[src/rtl/strobe_generator.sv]
// Active-low strobe driver: one LOW_CYCLES-wide low pulse plus GAP_CYCLES high guard per request.
// Define STROBE_PENDING_EN to add a one-entry pending buffer for back-to-back strobes.
module strobe_generator #(
  parameter int LOW_CYCLES = 4,
  parameter int GAP_CYCLES = 2,
  parameter int CNT_W      = 8
) (
  input  logic clk,
  input  logic rst,
  input  logic req,
  output logic signal_out,
  output logic busy,
  output logic done,
  output logic overrun
);

  typedef enum logic [1:0] {IDLE, LOW, GAP} state_t;

  localparam logic [CNT_W-1:0] LOW_LD = CNT_W'(LOW_CYCLES - 1);
  localparam logic [CNT_W-1:0] GAP_LD = CNT_W'(GAP_CYCLES - 1);

  state_t           state_q, state_d;
  logic [CNT_W-1:0] cnt_q, cnt_d;
  logic             signal_out_q, signal_out_d;
  logic             busy_q, busy_d;
  logic             done_q, done_d;
  logic             overrun_q, overrun_d;
  logic             req_busy;
  logic             start_next;

`ifdef STROBE_PENDING_EN
  logic pend_q, pend_d;
`endif

  assign req_busy = req & busy_q;

  always_comb begin
    state_d    = state_q;
    cnt_d      = cnt_q;
    done_d     = 1'b0;
    overrun_d  = 1'b0;
    start_next = 1'b0;
`ifdef STROBE_PENDING_EN
    pend_d = pend_q;
    if (req_busy) begin
      if (pend_q) overrun_d = 1'b1;
      else        pend_d    = 1'b1;
    end
    // A request landing on the final gap cycle goes straight into the next strobe.
    start_next = pend_d;
`else
    if (req_busy) overrun_d = 1'b1;
`endif
    case (state_q)
      IDLE: begin
        if (req) begin
          state_d = LOW;
          cnt_d   = LOW_LD;
        end
      end
      LOW: begin
        if (cnt_q == '0) begin
          state_d = GAP;
          cnt_d   = GAP_LD;
          done_d  = 1'b1;
        end else begin
          cnt_d = cnt_q - 1'b1;
        end
      end
      GAP: begin
        if (cnt_q == '0) begin
          if (start_next) begin
            state_d = LOW;
            cnt_d   = LOW_LD;
`ifdef STROBE_PENDING_EN
            pend_d  = 1'b0;
`endif
          end else begin
            state_d = IDLE;
          end
        end else begin
          cnt_d = cnt_q - 1'b1;
        end
      end
      default: state_d = IDLE;
    endcase
    // Outputs are registered from the next state so they align with the state register.
    signal_out_d = (state_d != LOW);
    busy_d       = (state_d != IDLE);
  end

  always_ff @(posedge clk or posedge rst) begin
    if (rst) begin
      state_q      <= IDLE;
      cnt_q        <= '0;
      signal_out_q <= 1'b1;
      busy_q       <= 1'b0;
      done_q       <= 1'b0;
      overrun_q    <= 1'b0;
`ifdef STROBE_PENDING_EN
      pend_q       <= 1'b0;
`endif
    end else begin
      state_q      <= state_d;
      cnt_q        <= cnt_d;
      signal_out_q <= signal_out_d;
      busy_q       <= busy_d;
      done_q       <= done_d;
      overrun_q    <= overrun_d;
`ifdef STROBE_PENDING_EN
      pend_q       <= pend_d;
`endif
    end
  end

  assign signal_out = signal_out_q;
  assign busy       = busy_q;
  assign done       = done_q;
  assign overrun    = overrun_q;

endmodule

[config.mk]
export PLATFORM = asap7
export DESIGN_NAME = strobe_generator
export DESIGN_NICKNAME = d
export VERILOG_FILES = /design/src/rtl/strobe_generator.sv
export SDC_FILE = /design/constraint.sdc
export NUM_CORES = 1
export LEC_CHECK = 0
export BUFFER_PORTS_ARGS = -buffer_cell BUFx2_ASAP7_75t_R
export CORE_MARGIN = 2.5
export CORE_UTILIZATION = 57
export CORNER = TC
export DETAILED_ROUTE_END_ITERATION = 8
export PLACE_DENSITY = 0.78
export SKIP_CTS_REPAIR_TIMING = 1
export SLEW_MARGIN = 0
export SYNTH_ARGS = -nofsm -noshare
export SYNTH_HDL_FRONTEND = slang
export SYNTH_SLANG_ARGS = --single-unit
[constraint.sdc]
# times in ps, capacitances in fF
create_clock -name clk -period 270 [get_ports clk]
set_clock_uncertainty 5 [all_clocks]
set_input_delay 27 -clock clk [delete_from_list [all_inputs] [get_ports clk]]
set_output_delay 27 -clock clk [all_outputs]
set_load 0.5 [all_outputs]
# Word level (Yosys, flattened, before mapping)
# Cells that the tools add are included.
word_totals:
  reg_bits: 14
  input_bits: 3
  out_inout_bits: 4
  wordCells: 29
classes:
  addsub: 1
  eq_ne: 5
  n_mux: 11
  bitwise: 1
  n_reduce_logical: 5
ops:
  columns: ["op", "count"]
  rows:
  - ["two-way mux 8 bit", 3]
  - ["case mux 8 bit (3 select lines)", 1]
  - ["zero test 8 bit", 1]
  - ["subtractor 8 x 1 -> 8 bit (second input constant)", 1]
  - ["two-way mux 2 bit", 3]
  - ["case mux 2 bit (3 select lines)", 1]
  - ["inequality test 2 bit (second input constant)", 2]
  - ["two-way mux 1 bit", 3]
  - ["AND reduction 3 bit", 1]
  - ["nonzero test 3 bit", 1]
  - ["== test 2 x 1 -> 1 bit (second input constant)", 1]
  - ["== test 2 bit (second input constant)", 1]
  - ["zero test 2 bit", 1]
  - ["inequality test 2 x 1 -> 1 bit (second input constant)", 1]
  - ["nonzero test 2 bit", 1]
  - ["bitwise AND 1 bit", 1]

# Depth between registers and ports, before layout
# Gate-level depths: netlist of run 1.
depth:
  ltp_word: 4
  mapped_depth: 5
  mapped_depth_nobuf: 4

# Least setup slack after synthesis of run 1
# No wires, ideal clock.
synth_timing:
  kind: "register to register"
  from: "register cnt_q[0]"
  to: "register cnt_q[3]"
  setup_ps: 28.4
  arrival_ps: 228.7
  required_ps: 236.6
  setup_slack_ps: 8.0
  path_stages_with_launch: 6
  n_path_buf: 1
  synth_period_minus_slack_ps: 262.0
  cell_sequence: "DFFASRHQNx1 > AND4x2 > AOI211x1 > OR2x2 > BUFx12f > OAI22x1"
synth_via:
  elab_chain_len: 3
  elab_cells_between_ends: 7
  classes_between: "add/sub (1); eq/ne (1); mux (3); reduce/logical (2)"
synth_lines:
  columns: ["element", "line", "rtl"]
  rows:
  - ["start: declaration", "23", "logic [CNT_W-1:0] cnt_q, cnt_d;"]
  - ["start signal: assignment", "105", "cnt_q <= cnt_d;"]
  - ["subtractor 8 x 1 -> 8 bit / zero test 8 bit (equally long branches)", null, null]
  - ["two-way mux 8 bit, or another cell as far along", "71", "if (cnt_q == '0) begin"]
  - ["case mux 8 bit (3 select lines) / AND reduction 3 bit (equally long branches)", null, null]
# Several ways; a longest one is shown, not always the timed one. The select of a mux whose other input is x is not followed.
# A chain may end at the register's enable or synchronous reset.

# Worst setup path after layout of run 1
layout_timing:
  from: "register cnt_q[1]"
  to: "register cnt_q[6]"
# The elaborated chain is that of the path after synthesis.

==> reports/results.txt, run 1 <==
DP HPWL: 137 um
Psw: 0.108 mW
Starting Density: 0.614
CP required: 290 ps
reg2reg end: cnt_q[6]
Reg clk slew, reported paths: 25 ps
area leader, netlist: DFFASRHQNx1
WL/cell: 1.34 um
R2R Path Start: cnt_q[1]
die height: 9.32 um
Setup-failing EPs final: 0
Sw Share: 0.374
max-slew violations: 0
CP Capture Type: register
Via density: 5.42
Synth Flop Type: DFFASRHQNx1
cts bufs inserted: 3
diodes inserted: 0
cell-internal power: 0.181 mW
Fmax: 4.07 GHz
total power: 0.288 mW
Die Area: 86.8 um^2
area of the core: 17.3 um^2
# IOs: 7
GP Congestion: 0.519
nets: 101
IO buf count: 6
cell with the most instances after synthesis: DFFASRHQNx1
Syn Inst Count: 69
CTS sink cnt: 14
min Tclk post-route: 245 ps
worst hold path type: in -> async
GR Overflow Total: 0
number of global-route vias before repair: 650
flop2flop setup slack: 25 ps
top cells by area, synth: DFFASRHQNx1 50%, OA21x2 5.8%, INVx1 4.9%
share of post-route cells with drive strength above 1: 0.340
# H-tree levels: 1
Layout area overhead: 23.8%
first-pass GRT wire length: 281 um
CP Launch Point: cnt_q[1]
Initial DRT Pass Iterations: 2
number of remaining DRC errors: 0
Worst Setup EP: cnt_q[6]
Clk Latency, worst-skew pair: 42 ps
register area share after synthesis: 0.500
synth warn: 1
Final Hold Vio Count: 0
Root Driver: BUFx2
power share of the clock group: 0.149
Die X: 9.32 um
CTS tree: done
Mapped Avg Cell Area: 0.154 um^2
Setup CP Type: reg -> reg
outcome: completed
relative slew slack: 0.633
worst-path maximum fanout: 6
CP arrival: 266 ps
DR vias: 688
asr flop ratio synth: 1.00
commonest cells in the netlist: 14 x DFFASRHQNx1, 12 x INVx1, 6 x OA21x2
Fillers: 95
post-synth top area share: 0.500
RSZ-0062 raised after global routing: false
WL final: 170 um
Detail Route Antenna Nets: 0
Fin Setup TNS: 0 ps
Cell Area, Synth: 10.6 um^2
GRT Total Usage: 0.0250
power per cell area: 22000 nW/um^2
Clock Path Buffers: 2
Distinct cells, synth: 23
Least-Margin Pin Slew: 117 ps
LEAKAGE: 8.93 nW
Critical Path Start Type: register
register share of total power: 0.357
pin count of the biggest net entering global routing: 15
DRT iter0 DRCs: 27
R2R cell count: 5
Max-Cap Viols: 0
Period Utilization, post-route: 0.909
worst vdd ir: 6970 uV
Cell Rows: 15
Gate power share: 0.494
register bit total from synthesis: 14
## logic make-up after synthesis
logic type | synth area share
flip-flops | 0.500
other | 0.00412
XOR/XNOR | 0.0302
AO/OA/AOI/OAI | 0.205
buffers and inverters | 0.0742
AND/OR/NAND/NOR | 0.187
## sequential cells by signal, indices dropped and copies added, names as in the netlist
signal	count
overrun	1
cnt_q	8
state_q	2
busy	1
done	1
signal_out	1
## worst max-delay path, stage by stage (launching register included)
cell         delay (ps)
DFFASRHQNx1          78
AND4x2               54
AOI211x1             24
BUFx3                28
OAI22x1              12
AO22x1               26
## per-stage QoR
step | hold slack, ps | cell area [um^2] | cells | utilization | worst slack [ps]
after floorplan | 27.8 | 11.2 | 82 | - | 7.95
after global placement | 46.4 | 12.7 | 122 | 0.733 | 34.8
after detailed placement | 46.6 | 12.7 | 122 | 0.733 | 28.1
after CTS | -3.89 | 13.1 | 126 | 0.756 | 25.1
after global routing | 4.36 | 13.1 | 127 | 0.760 | 19.0
final | 2.69 | 13.1 | 127 | 0.760 | 24.5
## per-layer routing
layer	routed length (um)	track usage	vias up
M7	0	0	-
M6	0	0	0
M5	5	0.00936	0
M4	12	0.0111	8
M3	89	0.0508	30
M2	62	0.0502	374
M1	-	-	276
## area by class of cell
cell class	count	area, um^2	share of cell area
clock buffer	4	0.394	0.0300
inverter	12	0.525	0.0400
multi-input combinational	41	4.48	0.341
sequential	14	5.31	0.404
tap	30	0.875	0.0666
tie	14	0.612	0.0466
timing repair buffer	12	0.948	0.0721
## power groups by stage
| stage | Combinational (mW) | Sequential [mW] | Clock [mW] |
|---|---|---|---|
| floorplan | 0.122 | 0.107 | 0 |
| global route | 0.148 | 0.105 | 0.0452 |
| CTS | 0.143 | 0.103 | 0.0435 |
| detailed placement | 0.143 | 0.105 | 0 |
| finish | 0.143 | 0.103 | 0.0429 |
| global placement | 0.141 | 0.104 | 0 |
## worst min-delay path by stage
| stage | from | to |
|---|---|---|
| 6_report | rst | overrun |
| 5_1_grt | rst | overrun |
| 4_1_cts | req | overrun |
| 3_5_place_dp | req | overrun |
| 3_3_place_gp | req | overrun |
| 2_1_floorplan | req | overrun |
## layout by cell type, fill, tap and decap left out
cell and count:
AND2x2 2, AND3x1 3, AND4x2 3, AND5x1 1, AO21x1 1, AO22x1 1, AOI211x1 1, AOI21x1 3
BUFx2 10, BUFx3 5, BUFx8 1, DFFASRHQNx1 14, INVx1 12, NAND2x1 3, NOR2x1 2, OA21x2 6
OA33x2 1, OAI21x1 2, OAI22x1 3, OR2x2 2, OR2x4 1, OR3x1 4, TIEHIx1 14, XNOR2x2 1
XOR2x2 1
Note: power is estimated with default switching activity, not from simulation.
==> run 2, diff against run 1 <==
--- a/config.mk
+++ b/config.mk
@@ -11,6 +11,7 @@
 export CORNER = TC
 export DETAILED_ROUTE_END_ITERATION = 8
 export PLACE_DENSITY = 0.78
+export REMOVE_ABC_BUFFERS = 1
 export SKIP_CTS_REPAIR_TIMING = 1
 export SLEW_MARGIN = 0
 export SYNTH_ARGS = -nofsm -noshare
==> reports/results.txt, run 2 (synthesized netlist as in run 1, its figures left out) <==
share of post-route cells with drive strength above 1: 0.340
LEAKAGE: 8.91 nW
CTS tree: done
Initial DRT Pass Iterations: 2
outcome: completed
nets: 101
DRT iter0 DRCs: 15
CP Launch Point: cnt_q[2]
# H-tree levels: 1
Root Driver: BUFx2
Fmax: 4.13 GHz
Fin Setup TNS: 0 ps
M2 wire length: 70 um
R2R Path Start: cnt_q[2]
Final Hold Vio Count: 0
Least-Margin Pin Slew: 118 ps
Biggest register: cnt_q
CP required: 291 ps
area of the core: 17.3 um^2
number of global-route vias before repair: 634
Critical Path Start Type: register
RSZ-0062 raised after global routing: false
biggest regs: cnt_q (8), state_q (2)
first-pass GRT wire length: 278 um
pin count of the biggest net entering global routing: 15
WL/cell: 1.31 um
power per cell area: 22100 nW/um^2
CTS sink cnt: 14
Setup CP Type: reg -> reg
Layout area overhead: 23.8%
Detail Route Antenna Nets: 0
WL M3: 82 um
WL final: 167 um
Period Utilization, post-route: 0.896
worst-path maximum fanout: 6
Clk Latency, worst-skew pair: 42 ps
CP Capture Type: register
GP Congestion: 0.487
min Tclk post-route: 242 ps
Setup-failing EPs final: 0
flop2flop setup slack: 28 ps
Clock Path Buffers: 2
Via density: 5.44
CP arrival: 263 ps
IO buf count: 6
Die X: 9.32 um
Hold Slack: 2.50 ps
die height: 9.32 um
reg2reg end: cnt_q[6]
R2R cell count: 5
# IOs: 7
number of remaining DRC errors: 0
worst hold path type: in -> async
Cell Area, Placed: 12.7 um^2
GRT Total Usage: 0.0248
GR Overflow Total: 0
Max-Cap Viols: 0
worst vdd ir: 7190 uV
Reg clk slew, reported paths: 26 ps
DR vias: 691
DP HPWL: 129 um
cts bufs inserted: 3
Largest register FFs: 8
Die Area: 86.8 um^2
Finished Cell Area: 13.1 um^2
max-slew violations: 0
relative slew slack: 0.632
Cell Rows: 15
Starting Density: 0.614
diodes inserted: 0
most frequent cells in the layout: 14 x DFFASRHQNx1, 14 x TIEHIx1, 12 x INVx1, 10 x BUFx2, 6 x OA21x2
routed wl M4: 11 um
[run 2: cell counts in the layout (fill, tap and decap cells not counted)]
Identical to the previous run, type by type.
[run 2: worst max-delay path by stage]
| stage | end | slack, ps | depth (start not counted) |
|---|---|---|---|
| after floorplan | cnt_q[3] | 16 | 4 |
| after global placement | cnt_q[6] | 33 | 5 |
| after CTS | cnt_q[6] | 29 | 5 |
| after detailed placement | cnt_q[6] | 31 | 5 |
| after global routing | cnt_q[6] | 20 | 5 |
| final | cnt_q[6] | 28 | 5 |
[run 2: worst max-delay path: stages (launching register included)]
cell and delay (ps):
DFFASRHQNx1 77, AND4x2 53, AOI211x1 24, BUFx3 28, OAI22x1 12, AO22x1 27
[run 2: per-layer routing]
layer  part of all wire  global-route usage
M5                0.018             0.00983
M3                 0.49              0.0455
M7                    0                   0
M4                0.066              0.0111
M6                    0                   0
M2                 0.42              0.0549
[run 2: cell type report]
class,count,area (um^2)
clock buffers,4,0.394
inverters,12,0.525
tie cells,14,0.612
flip-flops and latches,14,5.31
well taps,30,0.875
multi-input cells,41,4.48
fillers,83,4.14
repair buffers,12,0.948
[run 2: power by group]
| group | total [mW] | internal (mW) | switching, mW |
|---|---|---|---|
| sequential | 0.102 | 0.0829 | 0.0189 |
| clock | 0.0430 | 0.0237 | 0.0192 |
| combinational | 0.145 | 0.0743 | 0.0710 |
| total | 0.290 | 0.181 | 0.109 |
[run 2: stage by stage]
stage	cells	power, mW	utilization	setup WS, ps
finish	127	0.290	0.760	28.0
detailed placement	122	0.247	0.733	31.4
floorplan	81	0.221	-	15.6
global route	127	0.300	0.760	20.2
CTS	126	0.290	0.756	28.6
global placement	122	0.247	0.733	32.7
==> run 3, diff against run 2 <==
--- a/config.mk
+++ b/config.mk
@@ -6,11 +6,13 @@
 export NUM_CORES = 1
 export LEC_CHECK = 0
 export BUFFER_PORTS_ARGS = -buffer_cell BUFx2_ASAP7_75t_R
+export CELL_PAD_IN_SITES_DETAIL_PLACEMENT = 0
+export CELL_PAD_IN_SITES_GLOBAL_PLACEMENT = 1
 export CORE_MARGIN = 2.5
-export CORE_UTILIZATION = 57
+export CORE_UTILIZATION = 47
 export CORNER = TC
 export DETAILED_ROUTE_END_ITERATION = 8
-export PLACE_DENSITY = 0.78
+export PLACE_DENSITY_LB_ADDON = 0.1
 export REMOVE_ABC_BUFFERS = 1
 export SKIP_CTS_REPAIR_TIMING = 1
 export SLEW_MARGIN = 0
==> reports/results.txt, run 3 (synthesized netlist as in run 1, its figures left out) <==
outcome: completed
LEAKAGE: 8.91 nW
most frequent cells in the layout: 14 x DFFASRHQNx1, 14 x TIEHIx1, 12 x INVx1, 10 x BUFx2, 6 x OA21x2
first-pass GRT wire length: 280 um
Detail Route Antenna Nets: 0
Via density: 5.34
flop2flop setup slack: 28 ps
pin count of the biggest net entering global routing: 15
share of post-route cells with drive strength above 1: 0.340
WL M3: 75 um
min Tclk post-route: 242 ps
routed wl M4: 10 um
die height: 9.75 um
IO buf count: 6
number of remaining DRC errors: 0
number of global-route vias before repair: 642
Fillers: 130
Largest register FFs: 8
Layout area overhead: 24.3%
Clk Latency, worst-skew pair: 42 ps
Cell Rows: 16
Hold Slack: 2.87 ps
# IOs: 7
CP required: 291 ps
cts bufs inserted: 3
Root Driver: BUFx2
Biggest register: cnt_q
GP Congestion: 0.461
Starting Density: 0.523
Final Hold Vio Count: 0
Die X: 9.75 um
worst-path maximum fanout: 6
nets: 101
DP HPWL: 131 um
Least-Margin Pin Slew: 120 ps
CP Capture Type: register
# H-tree levels: 1
Period Utilization, post-route: 0.898
WL final: 164 um
M2 wire length: 74 um
Initial DRT Pass Iterations: 2
placed insts: 124
critical-path cell list: AND4x2 -> AOI211x1 -> BUFx3 -> OAI22x1 -> AO22x1
Setup-failing EPs final: 0
DRT iter0 DRCs: 35
fin cells: 129
Fmax: 4.13 GHz
max-slew violations: 0
Fin Setup TNS: 0 ps
CP arrival: 263 ps
final core utilization: 0.650
CTS sink cnt: 14
critical path's slowest cell: DFFASRHQNx1
power per cell area: 21900 nW/um^2
Die Area: 95.1 um^2
Max-Cap Viols: 0
Reg clk slew, reported paths: 25 ps
DR vias: 689
diodes inserted: 0
worst hold path type: in -> async
Clock Path Buffers: 2
Highest Signal Layer: M5
CTS tree: done
GRT Total Usage: 0.0229
area of the core: 20.3 um^2
total power: 0.288 mW
WL/cell: 1.27 um
Setup CP Type: reg -> reg
worst vdd ir: 7510 uV
Critical Path Start Type: register
GR Overflow Total: 0
biggest regs: cnt_q (8), state_q (2)
RSZ-0062 raised after global routing: false
relative slew slack: 0.626
CP max stage delay: 77 ps
run 3: cell counts in the layout (fill, tap and decap cells not counted):
Identical to the previous run, type by type.
run 3: report_power, final:
group	leakage, nW	internal [mW]	total (mW)	switching (mW)
clock	0.443	0.0237	0.0432	0.0195
sequential	2.34	0.0828	0.101	0.0184
combinational	6.13	0.0743	0.144	0.0697
total	8.91	0.181	0.288	0.108
run 3: per-stage QoR:
stage | instance area (um^2) | setup WS (ps)
2_1_floorplan | 10.9 | 15.6
5_1_grt | 13.2 | 17.1
6_report | 13.2 | 27.6
4_1_cts | 13.1 | 25.1
3_5_place_dp | 12.7 | 29.6
3_3_place_gp | 12.7 | 31.4
run 3: routing by layer:
metal  vias to the layer above  global-route usage
M3                          26              0.0401
M7                           -                   0
M6                           0                   0
M4                           6              0.0100
M5                           0             0.00884
M1                         276                   -
M2                         381              0.0526
run 3: path summary, 6_finish.rpt:
check	start	endpoint	cells past startpoint
min reg2reg	cnt_q[3]	cnt_q[3]	1
max	cnt_q[2]	cnt_q[6]	5
min	rst	cnt_q[2]	2
min in group clk	req	overrun	3
max reg2reg	cnt_q[2]	cnt_q[6]	5
max in group asynchronous	rst	signal_out	2
run 3: worst max-delay path: cells and delay by family (launching register included):
family | cells | cell delay [ps]
flops | 1 | 77
compound gates | 3 | 63
simple gates | 1 | 53
buf+inv | 1 | 28
run 3: cell type report:
cell class | instances | area (um^2) | share of cell area
tie | 14 | 0.612 | 0.0464
clock buffer | 4 | 0.394 | 0.0298
multi-input combinational | 41 | 4.48 | 0.339
sequential | 14 | 5.31 | 0.402
timing repair buffer | 12 | 0.948 | 0.0718
tap | 32 | 0.933 | 0.0707
inverter | 12 | 0.525 | 0.0398
